$ cat src/rtl/reg_file_stack_pkg.sv
// Shared defaults and the stack operation encoding for the register file / LIFO block.
package reg_file_stack_pkg;

  localparam int DATA_W_DEF    = 8;
  localparam int REG_NUM_DEF   = 4;
  localparam int STK_DEPTH_DEF = 8;

  typedef enum logic [1:0] {
    OP_NONE = 2'b00,
    OP_POP  = 2'b01,
    OP_PUSH = 2'b10,
    OP_SWAP = 2'b11
  } stk_op_e;

  function automatic stk_op_e decode_op(input logic push, input logic pop);
    return stk_op_e'({push, pop});
  endfunction

endpackage

$ cat src/rtl/reg_file_stack_if.sv
// Decoder-side bus of the register file: write port, two read ports, stack control and status.
interface reg_file_stack_if
  import reg_file_stack_pkg::*;
#(
  parameter int DATA_W    = DATA_W_DEF,
  parameter int REG_NUM   = REG_NUM_DEF,
  parameter int STK_DEPTH = STK_DEPTH_DEF
);
  localparam int AW = $clog2(REG_NUM);
  localparam int CW = $clog2(STK_DEPTH) + 1;

  logic              we;
  logic [AW-1:0]     waddr;
  logic [DATA_W-1:0] wdata;
  logic [AW-1:0]     raddr_a;
  logic [DATA_W-1:0] rdata_a;
  logic [AW-1:0]     raddr_b;
  logic [DATA_W-1:0] rdata_b;
  logic              push;
  logic              pop;
  logic [AW-1:0]     pop_addr;
  logic              full;
  logic              empty;
  logic [CW-1:0]     count;
  logic              ovf;
  logic              unf;
  logic              err_clr;

  modport master (
    output we, waddr, wdata, raddr_a, raddr_b, push, pop, pop_addr, err_clr,
    input  rdata_a, rdata_b, full, empty, count, ovf, unf
  );

  modport slave (
    input  we, waddr, wdata, raddr_a, raddr_b, push, pop, pop_addr, err_clr,
    output rdata_a, rdata_b, full, empty, count, ovf, unf
  );

endinterface

$ cat src/rtl/reg_file_stack_lifo.sv
// LIFO stack with saturating stack pointer, sticky overflow/underflow flags and a swap operation.
module lifo_stack
  import reg_file_stack_pkg::*;
#(
  parameter  int DATA_W = 8,
  parameter  int DEPTH  = 8,
  localparam int PW     = $clog2(DEPTH) + 1,
  localparam int IW     = $clog2(DEPTH)
) (
  input  logic              clk,
  input  logic              rst_n,
  input  stk_op_e           op_i,
  input  logic [DATA_W-1:0] push_data_i,
  input  logic              err_clr_i,
  output logic [DATA_W-1:0] top_data_o,
  output logic              pop_wr_o,
  output logic              full_o,
  output logic              empty_o,
  output logic [PW-1:0]     count_o,
  output logic              ovf_o,
  output logic              unf_o
);

  logic [DATA_W-1:0] mem_q [DEPTH];
  logic [PW-1:0]     sp_q, sp_d;
  logic              ovf_q, ovf_d;
  logic              unf_q, unf_d;
  logic              wr_en;
  logic [IW-1:0]     wr_idx;
  logic [IW-1:0]     top_idx;

  assign top_idx    = IW'(sp_q - PW'(1));
  assign top_data_o = mem_q[top_idx];
  assign full_o     = (sp_q == PW'(DEPTH));
  assign empty_o    = (sp_q == '0);
  assign count_o    = sp_q;
  assign ovf_o      = ovf_q;
  assign unf_o      = unf_q;

  always_comb begin
    sp_d     = sp_q;
    ovf_d    = ovf_q;
    unf_d    = unf_q;
    wr_en    = 1'b0;
    wr_idx   = IW'(sp_q);
    pop_wr_o = 1'b0;
    case (op_i)
      OP_PUSH: begin
        if (full_o) ovf_d = 1'b1;
        else begin
          wr_en = 1'b1;
          sp_d  = sp_q + PW'(1);
        end
      end
      OP_POP: begin
        if (empty_o) unf_d = 1'b1;
        else begin
          pop_wr_o = 1'b1;
          sp_d     = sp_q - PW'(1);
        end
      end
      OP_SWAP: begin
        // An empty stack cannot be popped, so the swap degrades to a plain push.
        if (empty_o) begin
          wr_en = 1'b1;
          sp_d  = sp_q + PW'(1);
          unf_d = 1'b1;
        end else begin
          wr_en    = 1'b1;
          wr_idx   = top_idx;
          pop_wr_o = 1'b1;
        end
      end
      default: ;
    endcase
    if (err_clr_i) begin
      ovf_d = 1'b0;
      unf_d = 1'b0;
    end
  end

  always_ff @(posedge clk or negedge rst_n) begin
    if (!rst_n) begin
      for (int i = 0; i < DEPTH; i++) mem_q[i] <= '0;
      sp_q  <= '0;
      ovf_q <= 1'b0;
      unf_q <= 1'b0;
    end else begin
      sp_q  <= sp_d;
      ovf_q <= ovf_d;
      unf_q <= unf_d;
      if (wr_en) mem_q[wr_idx] <= push_data_i;
    end
  end

endmodule

$ cat src/rtl/reg_file_stack.sv
// Register file with two combinational read ports, one write port and PUSH/POP to an internal LIFO.
module reg_file_stack
  import reg_file_stack_pkg::*;
#(
  parameter int DATA_W    = DATA_W_DEF,
  parameter int REG_NUM   = REG_NUM_DEF,
  parameter int STK_DEPTH = STK_DEPTH_DEF
) (
  input  logic             clk,
  input  logic             rst_n,
  reg_file_stack_if.slave  bus
);

  logic [DATA_W-1:0] regs_q [REG_NUM];
  logic [DATA_W-1:0] regs_d [REG_NUM];
  logic [DATA_W-1:0] top_data;
  logic              pop_wr;
  stk_op_e           op;

  assign op          = decode_op(bus.push, bus.pop);
  assign bus.rdata_a = regs_q[bus.raddr_a];
  assign bus.rdata_b = regs_q[bus.raddr_b];

  lifo_stack #(
    .DATA_W (DATA_W),
    .DEPTH  (STK_DEPTH)
  ) u_stack (
    .clk         (clk),
    .rst_n       (rst_n),
    .op_i        (op),
    .push_data_i (regs_q[bus.raddr_a]),
    .err_clr_i   (bus.err_clr),
    .top_data_o  (top_data),
    .pop_wr_o    (pop_wr),
    .full_o      (bus.full),
    .empty_o     (bus.empty),
    .count_o     (bus.count),
    .ovf_o       (bus.ovf),
    .unf_o       (bus.unf)
  );

  // The write port is applied after the pop so it wins on an address collision.
  always_comb begin
    regs_d = regs_q;
    if (pop_wr) regs_d[bus.pop_addr] = top_data;
    if (bus.we) regs_d[bus.waddr] = bus.wdata;
  end

  always_ff @(posedge clk or negedge rst_n) begin
    if (!rst_n) begin
      for (int i = 0; i < REG_NUM; i++) regs_q[i] <= '0;
    end else begin
      regs_q <= regs_d;
    end
  end

endmodule

$ cat src/flat_wrapper.sv
// flat-port wrapper written by rule: the top's interface ports become plain ports
module reg_file_stack_flat import reg_file_stack_pkg::*;
#(
  parameter int DATA_W    = DATA_W_DEF,
  parameter int REG_NUM   = REG_NUM_DEF,
  parameter int STK_DEPTH = STK_DEPTH_DEF
)
  (clk, rst_n, bus_we, bus_waddr, bus_wdata, bus_raddr_a, bus_raddr_b, bus_push, bus_pop, bus_pop_addr, bus_err_clr, bus_rdata_a, bus_rdata_b, bus_full, bus_empty, bus_count, bus_ovf, bus_unf);
  reg_file_stack_if #(.DATA_W(DATA_W), .REG_NUM(REG_NUM), .STK_DEPTH(STK_DEPTH)) bus_i ();
  input  logic clk;
  input  logic rst_n;
  input wire logic [$bits(bus_i.we)-1:0] bus_we;
  input wire logic [$bits(bus_i.waddr)-1:0] bus_waddr;
  input wire logic [$bits(bus_i.wdata)-1:0] bus_wdata;
  input wire logic [$bits(bus_i.raddr_a)-1:0] bus_raddr_a;
  input wire logic [$bits(bus_i.raddr_b)-1:0] bus_raddr_b;
  input wire logic [$bits(bus_i.push)-1:0] bus_push;
  input wire logic [$bits(bus_i.pop)-1:0] bus_pop;
  input wire logic [$bits(bus_i.pop_addr)-1:0] bus_pop_addr;
  input wire logic [$bits(bus_i.err_clr)-1:0] bus_err_clr;
  output wire logic [$bits(bus_i.rdata_a)-1:0] bus_rdata_a;
  output wire logic [$bits(bus_i.rdata_b)-1:0] bus_rdata_b;
  output wire logic [$bits(bus_i.full)-1:0] bus_full;
  output wire logic [$bits(bus_i.empty)-1:0] bus_empty;
  output wire logic [$bits(bus_i.count)-1:0] bus_count;
  output wire logic [$bits(bus_i.ovf)-1:0] bus_ovf;
  output wire logic [$bits(bus_i.unf)-1:0] bus_unf;
  assign bus_i.we = bus_we;
  assign bus_i.waddr = bus_waddr;
  assign bus_i.wdata = bus_wdata;
  assign bus_i.raddr_a = bus_raddr_a;
  assign bus_i.raddr_b = bus_raddr_b;
  assign bus_i.push = bus_push;
  assign bus_i.pop = bus_pop;
  assign bus_i.pop_addr = bus_pop_addr;
  assign bus_i.err_clr = bus_err_clr;
  assign bus_rdata_a = bus_i.rdata_a;
  assign bus_rdata_b = bus_i.rdata_b;
  assign bus_full = bus_i.full;
  assign bus_empty = bus_i.empty;
  assign bus_count = bus_i.count;
  assign bus_ovf = bus_i.ovf;
  assign bus_unf = bus_i.unf;
  reg_file_stack #(.DATA_W(DATA_W), .REG_NUM(REG_NUM), .STK_DEPTH(STK_DEPTH)) u_core (.clk(clk), .rst_n(rst_n), .bus(bus_i));
endmodule
$ cat config.mk
export PLATFORM = ihp-sg13g2
export DESIGN_NAME = reg_file_stack_flat
export DESIGN_NICKNAME = d
export VERILOG_FILES = /design/src/rtl/reg_file_stack_pkg.sv /design/src/rtl/reg_file_stack_if.sv /design/src/rtl/reg_file_stack_lifo.sv /design/src/rtl/reg_file_stack.sv /design/src/flat_wrapper.sv
export SDC_FILE = /design/constraint.sdc
export NUM_CORES = 1
export LEC_CHECK = 0
export ABC_AREA = 1
export BUFFER_PORTS_ARGS = -buffer_cell sg13g2_buf_2
export CAP_MARGIN = 20
export CORE_MARGIN = 18
export CORE_UTILIZATION = 29
export DETAILED_ROUTE_END_ITERATION = 7
export PLACE_DENSITY = 0.51
export SLEW_MARGIN = 20
export SYNTH_ARGS = -nofsm -noshare
export SYNTH_HDL_FRONTEND = slang
export SYNTH_HIERARCHICAL = 1
export SYNTH_SLANG_ARGS = --single-unit
$ cat constraint.sdc
create_clock -name clk -period 1.85 [get_ports clk]
set_clock_uncertainty 0.2 [all_clocks]
set_input_delay 0.2775 -clock clk [delete_from_list [all_inputs] [get_ports clk]]
set_output_delay 0.2775 -clock clk [all_outputs]
set_load 0.05 [all_outputs]
[Word-level counts from Yosys, hierarchy flattened]
Index checks and enable logic that the tools add are counted.
Operators by class
  add/subtract/negate cells: 2
  $mul: 0
  div/mod/pow operators: 0
  magnitude comparators: 9
  equal/unequal tests: 7
  shift-type cells: 0
  multiplexer cells: 36
  bitwise logic cells: 6
  reduce and logical (&&, ||, !) cells: 13
Operators with widths (number)
  two-way mux 8 bit: 9
  bitwise mux 32 bit: 2
  bitwise mux 64 bit: 1
  two-way mux 32 bit: 2
  binary-select mux 8 bit (select 2 bit): 2
  demux 8 bit (select 2 bit): 2
  binary-select mux 8 bit (select 3 bit): 1
  demux 8 bit (select 3 bit): 1
  greater-or-equal comparator 3 bit, second input constant: 4
  two-way mux 4 bit: 3
  inverter 2 -> 3 bit: 4
  case mux 4 bit (3 select lines): 1
  two-way mux 1 bit: 9
  greater-or-equal comparator 4 bit, second input constant: 2
  inverter 3 -> 4 bit: 2
  nonzero test 2 bit: 4
  less-than comparator 3 x 1 -> 1 bit, second input constant: 2
  two-way mux 3 bit: 2
  inequality test 2 bit, second input constant: 3
  adder 4 x 1 -> 4 bit, second input constant: 1
  == test 2 bit, second input constant: 2
  == test 4 bit, second input constant: 1
  zero test 4 bit: 1
  less-than comparator 4 x 1 -> 1 bit, second input constant: 1
  other kinds (8): 11
Storage, ports and cells
  register bits after elaboration: 102
  bits in latches: 0
  RAM bits: 0
  memory bits (read-only): 0
  bits of input ports: 22
  output and inout bits: 24
  memories: 0

[Logic depth before layout (Yosys ltp)]
Gate-level depths: netlist of run 1.
  word-level depth: 9
  mapped depth: 11
  depth with buffers taken out: 10

[Modules after synthesis]
The synthesis of run 1 kept the hierarchy.
Modules (own cells, without submodules)
  lifo_stack: instances 1, cells each 432, area an instance 6482.2 um2, sequential area each 3429.2 um2
  reg_file_stack: instances 1, cells each 299, area an instance 3918.5 um2, sequential area each 1567.6 um2

[Worst setup path before layout of run 1]
No wires, ideal clock.
  path kind: register to register
  start point: reg u_core.u_stack.sp_q[0] (netlist: u_core/u_stack/count_o[0])
  end point: reg u_core/u_stack/mem_q[16] in the netlist's numbering
  setup time: 0.122 ns
  arrival time: 1.486 ns
  data required time: 1.528 ns
  path slack: 0.042 ns
  cell stages (with the launch flop): 11
  path buffers: 2
  period minus slack after synthesis: 1.808 ns
  path through: dfrbpq_1 > nor2_2 > nand2_1 > nor2_1 > nand2_1 > nand2_1 > a21oi_1 > buf_2 > buf_1 > nand3_1 > nand2_1
RTL lines
  from (decl): RTL line reg_file_stack_lifo.sv:25  | logic [PW-1:0] sp_q, sp_d;
  from (signal assigned): RTL line reg_file_stack_lifo.sv:89  | sp_q <= sp_d;
  == test 4 bit: RTL line reg_file_stack_lifo.sv:34  | assign full_o = (sp_q == PW'(DEPTH));
  named net bus_full: RTL line flat_wrapper.sv:23  | output wire logic [$bits(bus_i.full)-1:0] bus_full;
  two-way mux 1 bit: RTL line reg_file_stack_lifo.sv:49  | if (full_o) ovf_d = 1'b1;
  case mux 1 bit (2 select lines): RTL line reg_file_stack_lifo.sv:47  | case (op_i)
  to (signal, indexed assignment): RTL line reg_file_stack_lifo.sv:92  | if (wr_en) mem_q[wr_idx] <= push_data_i;
  to (decl): RTL line reg_file_stack_lifo.sv:24  | logic [DATA_W-1:0] mem_q [DEPTH];
The timed path passes the listed nets, and every way through them passes these cells.
A chain may end at the register's enable or synchronous reset.

[Worst setup path in the final report of run 1]
  start point: in bus_push
  end point: reg u_core/u_stack/mem_q[45] in the netlist's numbering
Between the ends
  longest elaborated chain between the ends: 8
RTL lines
  from (decl): RTL line flat_wrapper.sv:17  | input wire logic [$bits(bus_i.push)-1:0] bus_push;
  == test 2 bit: RTL line reg_file_stack_lifo.sv:47
  two-way mux 3 bit: RTL line reg_file_stack_lifo.sv:47
  inverter 3 -> 4 bit (implied by the code): RTL line reg_file_stack_lifo.sv:92
  greater-or-equal comparator 4 bit (implied by the code) / less-than comparator 4 x 1 -> 1 bit (equally long branches): RTL line reg_file_stack_lifo.sv:92
  logical AND 1 bit (implied by the code): RTL line reg_file_stack_lifo.sv:92
  two-way mux 8 bit (implied by the code): RTL line reg_file_stack_lifo.sv:92
  demux 8 bit (select 3 bit): RTL line reg_file_stack_lifo.sv:92
  bitwise mux 64 bit: RTL line reg_file_stack_lifo.sv:92
Parallel ways exist; a longest one is shown, timed or not.

==> results.tsv, run 1 <==
stage	metric	value	unit
logic_synthesis	cell type with the highest aggregate area in the netlist	dfrbpq_1	
logic_synthesis	main combinational cell family by area after synthesis	simple AND/OR/NAND/NOR gates	
floorplan	number of cell rows	49	
logic_synthesis	simple-gate share of the synthesized area	34.80	%
worst_setup_path	Critical Path Start	bus_push	
floorplan	DIE HEIGHT	225.4	um
floorplan	Chip Width	225.4	um
clock_tree	clock transition at the registers of the reported paths	0.03	ns
logic_synthesis	XOR/XNOR share of the synthesized area	0.5582	%
sta	final max-slew violation count	0	
sta	maximum clock frequency	580.2	MHz
floorplan	Well-Tap Cells	0	
floorplan	core footprint	0.03503	mm2
sta	post-layout minimum cycle time	1.724	ns
pwr	pwr dens	831.1	mW/mm2
route	drt via density	6.147	
pwr	Net Switching	3.395	mW
route	DRC	0	
worst_setup_path	crit path to	u_core/u_stack/mem_q[45]	
worst_setup_path	delay-heaviest family, CP	buffers and inverters	
status	violated checks	fanout limit	
pwr	VDD IR max	12.51	mV
status	status	complete, but fails checks	
pwr	sequential power share	46.5	%
logic_synthesis	Yosys top cell area share	48.04	%
final_layout	ratio of cells with drive above 1 in the final layout	14.11	%
logic_synthesis	syn avg cell area	14.23	um2
worst_setup_path	critical path's most frequent cell	nand2_1	
worst_setup_path	worst path required time	1.84	ns
sta	max-fanout violation count	1	
sta	Worst-Margin Slew	0.3418	ns
worst_setup_path	Reg2Reg Depth	9	
worst_setup_path	startpoint types	input pin	
worst_setup_path	Critical Path AT	1.71	ns
final_layout	layout net count	907	
sta	Setup TNS	0	ns
final_layout	Area growth syn-to-layout	18.75	%
route	Routed WL per cell	28.70	um
clock_tree	CTS Buf Count	17	
final_layout	post-layout util	35.26	%
pwr	combinational cell fraction of total power	33.9	%
worst_hold_path	worst hold path class	in2reg	
grt	Metal2 Resource Use GR	16.31	%
pwr	switching portion of total power	33.07	%
grt	vias in the first global route	5742	
logic_synthesis	Synth Net Count	753	
job	reported max-cap violation count	0	
sta	Final Hold Vio Count	0	
worst_setup_path	Crit Path Class	in2reg	
clock_tree	CTS Sinks	102	
pwr	clock power share	19.6	%
worst_setup_path	critical path endpoint category	flip-flop	
logic_synthesis	Synth top cells by count	nand2_1 (221), nand3_1 (161), dfrbpq_1 (102)	
logic_synthesis	Synth Instances	731	
grt	GR Util Metal3	11.61	%
worst_hold_path	Hold Startpoint	bus_wdata[7]	
worst_setup_path	WP depth	11	
placement	placed insts	854	
placement	IO buf count	45	
logic_synthesis	register bit total from synthesis	102	
placement	DP Wirelength	20.08	mm
grt	total grt overflow	0	
worst_setup_path	slowest CP cell	dlygate4sd3_1	
worst_setup_path	r2r setup slk	0.15	ns
worst_setup_path	crit-path cells	dlygate4sd3_1, buf_2, nand2_1, inv_1, nand2_1, nor2b_1, nor2b_2, nor2_2, buf_1, nand3_1, nand2_1	
placement	placed inst area	0.01136	mm2
placement	routability cong.	0.4725	
clock_tree	worst skew pair latency	0.31	ns
grt	Total Routing Usage GR	6.859	%
floorplan	die area	0.05080	mm2
logic_synthesis	most numerous cell in the Yosys netlist	nand2_1	
sta	RSZ-0062 raised after global routing	no	
worst_setup_path	CP Max Fanout	8	
logic_synthesis	ranking of synthesized cells by area	dfrbpq_1 (48%), nand2_1 (15%), nand3_1 (14%)	
pwr	P_leak	1468	nW
route	DRT antenna net count	0	
logic_synthesis	Ys Warns	5	
clock_tree	CTS max path bufs	2	
clock_tree	CTS tree	built	
final_layout	Post-Layout Cell Count	893	
route	drt initial violations	293	
grt	initial antenna violation count	0	
clock_tree	clock root buffer	buf_8	
floorplan	Initial Utilization	29.70	%
floorplan	num ports	46	
sta	Setup-failing EPs final	0	
grt	largest net degree at the start of global routing	17	
logic_synthesis	complex-gate fraction of the synthesized area	10.23	%
grt	GR Util Metal4	0	%
logic_synthesis	mux contribution to synthesized area	0	%
route	DR pass1 iterations	4	
placement	Setup WS pre-CTS	0.07803	ns
final_layout	post-route design area	0.01235	mm2
pwr	Internal Dissipation	6.870	mW
sta	Worst Slack Setup Final	0.1263	ns
worst_setup_path	crit-path max cell delay	0.35	ns
pwr	total chip power	10.27	mW
grt	first-pass GRT wire length	39.25	mm
logic_synthesis	post-synthesis sequential area ratio	48.04	%
sta	Final Cycle Share	93.17	%
sta	Hold WS	0.02150	ns
worst_setup_path	reg2reg start	u_core/u_stack/count_o[0]	
clock_tree	H-tree Lvls	4	
final_layout	diode count	0	
worst_setup_path	Crit path buffers/inverters	4	
logic_synthesis	post-synth cell types	22	
sta	Slew Limit Headroom	86.37	%
route	final WL	25.63	mm
grt	gr busiest metal	Metal2	
route	vias	5489	
logic_synthesis	Main synth FF type	dfrbpq_1	
logic_synthesis	Post-Syn Area	0.01040	mm2
worst_setup_path	Critical R2R Capture	u_core/u_stack/mem_q[45]	
## worst min path at each step
stage | endpoint | slack (ns) | cells past startpoint
2_1_floorplan | u_core/u_stack/mem_q[6] | 0.07 | 2
3_3_place_gp | u_core/u_stack/mem_q[13] | 0.08 | 2
4_1_cts | u_core/regs_q[6] | 0.005 | 3
5_1_grt | u_core/regs_q[7] | 0.01 | 3
6_report | u_core/regs_q[7] | 0.02 | 3
3_5_place_dp | u_core/u_stack/unf_o | 0.08 | 2
## worst min-delay path, stage by stage
cell and delay [ns]:
buf_2 0.09, nand2_1 0.05, nand3_1 0.07
## metal layers
layer / vias up / wire length [um]
Metal1: 2878 / -
Metal2: 2516 / 12780
Metal3: 93 / 12120
Metal4: 2 / 735
Metal5: - / 2
## sequential cells by signal, indices dropped and copies added, names as in the netlist
signal,flops
u_core/u_stack/unf_o,1
u_core/u_stack/ovf_o,1
u_core/regs_q,32
u_core/u_stack/count_o,4
u_core/u_stack/mem_q,64
## repair_timing
action,4_1_cts,5_1_grt
hold buffers,8,2
setup buffers,0,2
hold endpoints to repair,21,3
gates resized for setup,0,2
endpoints found under the setup margin,0,19
## power groups by stage
stage	registers [mW]	clock network, mW	logic [mW]
floorplan	4.74	0	2.10
global route	4.86	2.13	3.90
finish	4.78	2.01	3.48
global placement	4.80	0	3.46
detailed placement	4.80	0	3.46
CTS	4.78	2.05	3.49
## cell families (layout without fill, tap and decap cells)
logic type             after synthesis  count (layout)
AO/OA/AOI/OAI                      107             107
XOR/XNOR                             4               4
buffers and inverters               76             238
flip-flops                         102             102
AND/OR/NAND/NOR                    442             442
## layout by cell type, fill, tap and decap left out
cell	count
a21oi_1	52
a221oi_1	6
a22oi_1	34
buf_1	89
buf_16	16
buf_2	63
buf_4	3
buf_8	6
dfrbpq_1	102
dlygate4sd3_1	10
inv_1	39
inv_2	7
inv_4	5
nand2_1	221
nand2_2	15
nand2b_1	3
nand3_1	161
nor2_1	19
nor2_2	10
nor2b_1	4
nor2b_2	1
nor3_1	8
o21ai_1	15
xnor2_1	4
## cell type report
cell class / instances / area (um2)
clock buffer: 17 / 749.3
inverter: 41 / 263.1
timing repair buffer: 170 / 1542
multi-input combinational: 553 / 4746
clock inverter: 10 / 54.43
sequential: 102 / 4997
fill: 2337 / 22680
(Power assumes the default switching activity.)
==> inputs of run 2 (changes only) <==
==> constraint.sdc (replaced) <==
create_clock -name clk -period 1.7 [get_ports clk]
set_clock_uncertainty 0.2 [all_clocks]
set_input_delay 0.255 -clock clk [delete_from_list [all_inputs] [get_ports clk]]
set_output_delay 0.255 -clock clk [all_outputs]
set_load 0.05 [all_outputs]
==> results.tsv, run 2 (synthesis gave the netlist of run 1 again) <==
stage	metric	value	unit	change
final_layout	FILL cells	2328		-0.39%
clock_tree	clock root buffer	buf_8		
worst_setup_path	worst path required time	1.69	ns	-0.15 ns
final_layout	layout net count	928		+2.3%
floorplan	DIE HEIGHT	225.4	um	unchanged
clock_tree	H-tree Lvls	4		unchanged
pwr	clock power share	18.9	%	-0.7 points
worst_setup_path	Critical Path AT	1.58	ns	-0.13 ns
floorplan	Initial Utilization	29.70	%	unchanged
worst_setup_path	Critical R2R Capture	u_core/regs_q[21]		
pwr	Net Switching	3.736	mW	+10%
pwr	sequential power share	45.4	%	-1.1 points
final_layout	diode count	0		unchanged
route	post-route Metal2 wirelength	12.92	mm	+1.1%
floorplan	Well-Tap Cells	0		unchanged
pwr	switching portion of total power	32.63	%	-0.44 points
clock_tree	CTS Sinks	102		unchanged
sta	post-layout minimum cycle time	1.597	ns	
placement	IO buf count	45		unchanged
pwr	P_leak	1454	nW	-0.99%
grt	initial antenna violation count	0		unchanged
final_layout	Area growth syn-to-layout	22.34	%	
final_layout	Top reg by flops	u_core/u_stack/mem_q		
worst_hold_path	worst hold path class	in2async		
grt	total grt overflow	0		unchanged
final_layout	Sequential Area	0.004999	mm2	about the same
placement	routability cong.	0.4728		about the same
pwr	Internal Dissipation	7.712	mW	+12%
worst_setup_path	CP Max Fanout	7		-1
status	status	complete, but fails checks		
worst_setup_path	Crit Path Class	in2reg		
final_layout	Multi-input gate area	0.004766	mm2	+0.42%
sta	Setup-failing EPs final	0		unchanged
sta	Worst-Margin Slew	0.3048	ns	-0.03699 ns
sta	Final Hold Vio Count	0		unchanged
grt	Total Routing Usage GR	6.876	%	+0.017 points
final_layout	most frequent cells in the layout	nand2_1 (220), nand3_1 (161), dfrbpq_1 (101)		
worst_setup_path	Reg2Reg Depth	9		unchanged
sta	final max-slew violation count	0		unchanged
floorplan	die area	0.05080	mm2	unchanged
sta	maximum clock frequency	626.3	MHz	
floorplan	Chip Width	225.4	um	unchanged
worst_setup_path	r2r setup slk	0.11	ns	-0.04 ns
sta	Final Cycle Share	93.93	%	
route	DR pass1 iterations	4		unchanged
worst_setup_path	startpoint types	input pin		
pwr	pwr dens	899.7	mW/mm2	+8.3%
grt	first-pass GRT wire length	39.56	mm	+0.81%
placement	placed inst area	0.01155	mm2	+1.6%
sta	max-fanout violation count	1		unchanged
clock_tree	worst skew pair latency	0.30	ns	about the same
grt	vias in the first global route	5794		+0.91%
pwr	combinational cell fraction of total power	35.6	%	+1.7 points
clock_tree	clock transition at the registers of the reported paths	0.03	ns	about the same
route	Routed WL per cell	28.31	um	-1.4%
route	wire length on Metal4	639	um	-13%
worst_setup_path	reg2reg start	u_core/u_stack/count_o[1]		
grt	largest net degree at the start of global routing	17		unchanged
status	violated checks	fanout limit		
route	vias	5661		+3.1%
sta	RSZ-0062 raised after global routing	no		
floorplan	number of cell rows	49		unchanged
route	drt via density	6.194		+0.76%
floorplan	core footprint	0.03503	mm2	unchanged
route	DRT antenna net count	0		unchanged
route	final WL	25.88	mm	+0.96%
route	DR WL Metal3	12.32	mm	+1.7%
pwr	VDD IR max	24.63	mV	+97%
job	reported max-cap violation count	0		unchanged
floorplan	num ports	46		unchanged
clock_tree	CTS tree	built		
worst_setup_path	critical path endpoint category	flip-flop		
pwr	total chip power	11.45	mW	+12%
worst_setup_path	Critical Path Start	bus_push		
clock_tree	CTS Buf Count	17		unchanged
final_layout	max reg flops	64		unchanged
final_layout	ratio of cells with drive above 1 in the final layout	16.96	%	+2.8 points
placement	DP Wirelength	20.43	mm	+1.7%
final_layout	post-route design area	0.01273	mm2	+3.0%
route	DRC	0		unchanged
sta	Slew Limit Headroom	87.84	%	+1.5 points
final_layout	most common cell after layout, fill and taps aside	nand2_1		
sta	Setup TNS	0	ns	unchanged
clock_tree	CTS max path bufs	2		unchanged
route	drt initial violations	222		-24%
-- run 2: layout make-up --
cell class,count,area share [%]
sequential,102,39.28
clock buffer,17,5.888
multi-input combinational,553,37.45
timing repair buffer,191,14.86
inverter,41,2.096
clock inverter,10,0.4277
-- run 2: timing repair --
| action | 4_1_cts | 5_1_grt |
|---|---|---|
| setup buffers | 0 | 16 |
| gates resized for setup | 0 | 17 |
| hold endpoints to repair | 31 | 0 |
| endpoints found under the setup margin | 0 | 82 |
| hold buffers | 11 | 0 |
-- run 2: worst max-delay path, cell delays in order --
cell	delay, ns
dlygate4sd3_1	0.35
buf_2	0.10
nand2_1	0.06
inv_1	0.09
nand2_2	0.09
nor2b_1	0.08
nor2b_2	0.06
nor2_2	0.15
buf_2	0.13
nand2_2	0.05
buf_2	0.09
nand2_1	0.04
nand2_1	0.04
-- run 2: power by group through the flow --
stage                     Clock [mW]  Sequential [mW]  Combinational [mW]
after floorplan                    0             5.16                2.29
after global placement             0             5.25                3.86
after detailed placement           0             5.24                3.87
after CTS                       2.21             5.21                3.90
after global routing            2.30             5.30                4.52
final                           2.17             5.20                4.08
-- run 2: how the worst max path moves through the flow --
stage	endpoint	cells past startpoint
6_report	u_core/u_stack/mem_q[40]	13
5_1_grt	u_core/u_stack/mem_q[31]	13
4_1_cts	u_core/regs_q[18]	10
3_5_place_dp	u_core/regs_q[18]	10
3_3_place_gp	u_core/regs_q[18]	10
2_1_floorplan	u_core/regs_q[15]	10
-- run 2: per-stage QoR --
step | setup slack, ns | utilization [%] | cells | hold slack [ns]
floorplan | 0.005080 | - | 731 | 0.06559
global placement | 0.07024 | 32.96 | 861 | 0.07573
detailed placement | 0.03371 | 32.96 | 861 | 0.07432
CTS | 0.01892 | 35.77 | 899 | 0.006170
global route | 0.01956 | 36.33 | 914 | 0.006027
finish | 0.1032 | 36.33 | 914 | 0.02213
-- run 2: routing by layer --
layer / part of all wire, % / GRT usage, %
Metal2: 50 / 16.07
Metal3: 48 / 11.74
Metal4: 2.5 / 0.1464
Metal5: 0 / 0
==> inputs of run 3 (changes only) <==
--- a/config.mk
+++ b/config.mk
@@ -6,9 +6,9 @@
 export NUM_CORES = 1
 export LEC_CHECK = 0
 export ABC_AREA = 1
+export ABC_CLOCK_PERIOD_IN_PS = 1700
 export BUFFER_PORTS_ARGS = -buffer_cell sg13g2_buf_2
 export CAP_MARGIN = 20
-export CORE_MARGIN = 18
 export CORE_UTILIZATION = 29
 export DETAILED_ROUTE_END_ITERATION = 7
 export PLACE_DENSITY = 0.51
==> results.tsv, run 3 (synthesis gave the netlist of run 1 again) <==
stage	metric	value	unit	change
route	DR pass1 iterations	4		unchanged
worst_setup_path	Critical Path Start	bus_pop		
floorplan	Well-Tap Cells	0		unchanged
final_layout	most frequent cells in the layout	nand2_1 (220), nand3_1 (161), dfrbpq_1 (100)		
grt	Total Routing Usage GR	6.755	%	-0.12 points
clock_tree	CTS tree	built		
pwr	pwr dens	898.6	mW/mm2	-0.12%
status	status	complete, but fails checks		
sta	Setup-failing EPs final	0		unchanged
worst_setup_path	slowest CP cell	dlygate4sd3_1		
final_layout	Top reg by flops	u_core/u_stack/mem_q		
floorplan	core footprint	0.03503	mm2	unchanged
floorplan	die area	0.05035	mm2	-0.89%
route	Routed WL per cell	27.65	um	-2.3%
worst_setup_path	reg2reg start	u_core/u_stack/count_o[1]		
route	post-route Metal2 wirelength	13.00	mm	+0.63%
route	vias	5587		-1.3%
route	DRC	0		unchanged
floorplan	Initial Utilization	29.70	%	unchanged
clock_tree	clock root buffer	buf_8		
status	violated checks	fanout limit		
route	wire length on Metal4	295	um	-54%
final_layout	ratio of cells with drive above 1 in the final layout	16.45	%	-0.51 points
grt	initial antenna violation count	0		unchanged
floorplan	DIE HEIGHT	224.4	um	-0.44%
floorplan	number of cell rows	49		unchanged
floorplan	Chip Width	224.4	um	-0.44%
worst_setup_path	worst path required time	1.69	ns	about the same
worst_setup_path	critical path endpoint category	flip-flop		
clock_tree	CTS Buf Count	17		unchanged
final_layout	max reg flops	64		unchanged
placement	placed insts	856		-0.58%
pwr	total chip power	11.39	mW	-0.49%
placement	IO buf count	45		unchanged
grt	first-pass GRT wire length	38.63	mm	-2.4%
route	DR WL Metal3	12.06	mm	-2.1%
sta	RSZ-0062 raised after global routing	yes		
pwr	P_leak	1448	nW	-0.37%
worst_setup_path	Critical Path AT	1.60	ns	+0.02 ns
sta	final max-slew violation count	0		unchanged
sta	Slew Limit Headroom	88.31	%	+0.47 points
worst_setup_path	Reg2Reg Depth	10		+1
final_layout	diode count	0		unchanged
final_layout	Area growth syn-to-layout	21.89	%	
final_layout	layout net count	932		+0.43%
sta	post-layout minimum cycle time	1.617	ns	+0.01990 ns
grt	total grt overflow	0		unchanged
sta	max-fanout violation count	1		unchanged
final_layout	Post-Layout Cell Count	918		+0.44%
clock_tree	clock transition at the registers of the reported paths	0.03	ns	about the same
job	reported max-cap violation count	0		unchanged
pwr	VDD IR max	10.27	mV	-58%
worst_hold_path	worst hold path class	in2reg		
floorplan	num ports	46		unchanged
final_layout	most common cell after layout, fill and taps aside	nand2_1		
route	DRT antenna net count	0		unchanged
worst_hold_path	hold depth	4		
clock_tree	CTS max path bufs	2		unchanged
grt	vias in the first global route	5728		-1.1%
route	drt via density	6.086		-1.7%
worst_setup_path	Crit Path Class	in2reg		
worst_setup_path	startpoint types	input pin		
clock_tree	CTS Sinks	102		unchanged
worst_setup_path	crit path to	u_core/u_stack/mem_q[11]		
worst_setup_path	Critical R2R Capture	u_core/regs_q[19]		
worst_setup_path	CP Max Fanout	8		+1
clock_tree	H-tree Lvls	4		unchanged
worst_setup_path	crit-path cells	dlygate4sd3_1, buf_2, nand2_1, inv_1, nand2_1, nor2b_1, nor2b_2, nor2_2, nand2_2, nand2_1, nand2_1		
worst_setup_path	r2r setup slk	0.10	ns	about the same
final_layout	post-layout util	36.20	%	-0.13 points
sta	maximum clock frequency	618.5	MHz	-1.2%
worst_setup_path	critical path's most frequent cell	nand2_1		
route	drt initial violations	268		+21%
worst_setup_path	crit-path max cell delay	0.35	ns	about the same
sta	Worst-Margin Slew	0.2930	ns	-0.01184 ns
route	final WL	25.39	mm	-1.9%
clock_tree	worst skew pair latency	0.30	ns	about the same
placement	routability cong.	0.4878		+3.2%
sta	Final Cycle Share	95.10	%	+1.2 points
sta	Final Hold Vio Count	0		unchanged
placement	DP Wirelength	19.99	mm	-2.1%
grt	largest net degree at the start of global routing	17		unchanged
-- run 3: worst min path at each step --
stage / startpoint / endpoint / slack [ns]
floorplan: u_core/u_stack/mem_q[6] / u_core/u_stack/mem_q[6] / 0.07
global placement: u_core/u_stack/unf_o / u_core/u_stack/unf_o / 0.07
detailed placement: u_core/u_stack/unf_o / u_core/u_stack/unf_o / 0.08
CTS: bus_pop_addr[1] / u_core/regs_q[22] / 0.04
global route: bus_pop_addr[1] / u_core/regs_q[22] / 0.05
finish: bus_pop_addr[1] / u_core/regs_q[22] / 0.05
-- run 3: area by class of cell --
cell class                      count  area (um2)
Clock buffer                       17       749.3
Clock inverter                     10       54.43
Fill cell                        2349       22350
Inverter                           41       266.7
Multi-Input combinational cell    553        4761
Sequential cell                   102        5000
Timing Repair Buffer              195        1847
-- run 3: metal layers --
| metal | share of wire, % | global-route usage (%) | vias to the layer above |
|---|---|---|---|
| Metal1 | - | - | 2929 |
| Metal2 | 51 | 15.83 | 2583 |
| Metal3 | 47 | 11.60 | 69 |
| Metal4 | 1.2 | 0 | 6 |
| Metal5 | 0.12 | 0 | - |
-- run 3: timing repair --
item                       CTS  global route
hold endpoints to repair    35             0
setup endpoints to repair   12            97
setup buffers                0            23
gates resized for setup      2            22
pin swaps                    1            14
gates cloned                 0             0
hold buffers                12             0
-- run 3: metrics by stage --
| step | TNS, ns | setup WS (ns) | hold WS, ns | instance area (um2) |
|---|---|---|---|---|
| finish | 0 | 0.08330 | 0.04913 | 12680 |
| global route | -0.3432 | -0.02768 | 0.04765 | 12680 |
| CTS | 0 | 0.02339 | 0.03728 | 12400 |
| detailed placement | 0 | 0.002199 | 0.07677 | 11400 |
| global placement | 0 | 0.04622 | 0.07442 | 11400 |
| floorplan | 0 | 0.005080 | 0.06559 | 10410 |
-- run 3: worst max-delay path, delay by kind of cell --
family	cells	cell delay (ns)
AND/OR/NAND/NOR	8	0.82
buffers and inverters	3	0.53
-- run 3: report_power, final --
| group | switching [mW] | internal (mW) |
|---|---|---|
| Clock | 0.746 | 1.43 |
| Sequential | 0.465 | 4.76 |
| Combinational | 2.51 | 1.49 |
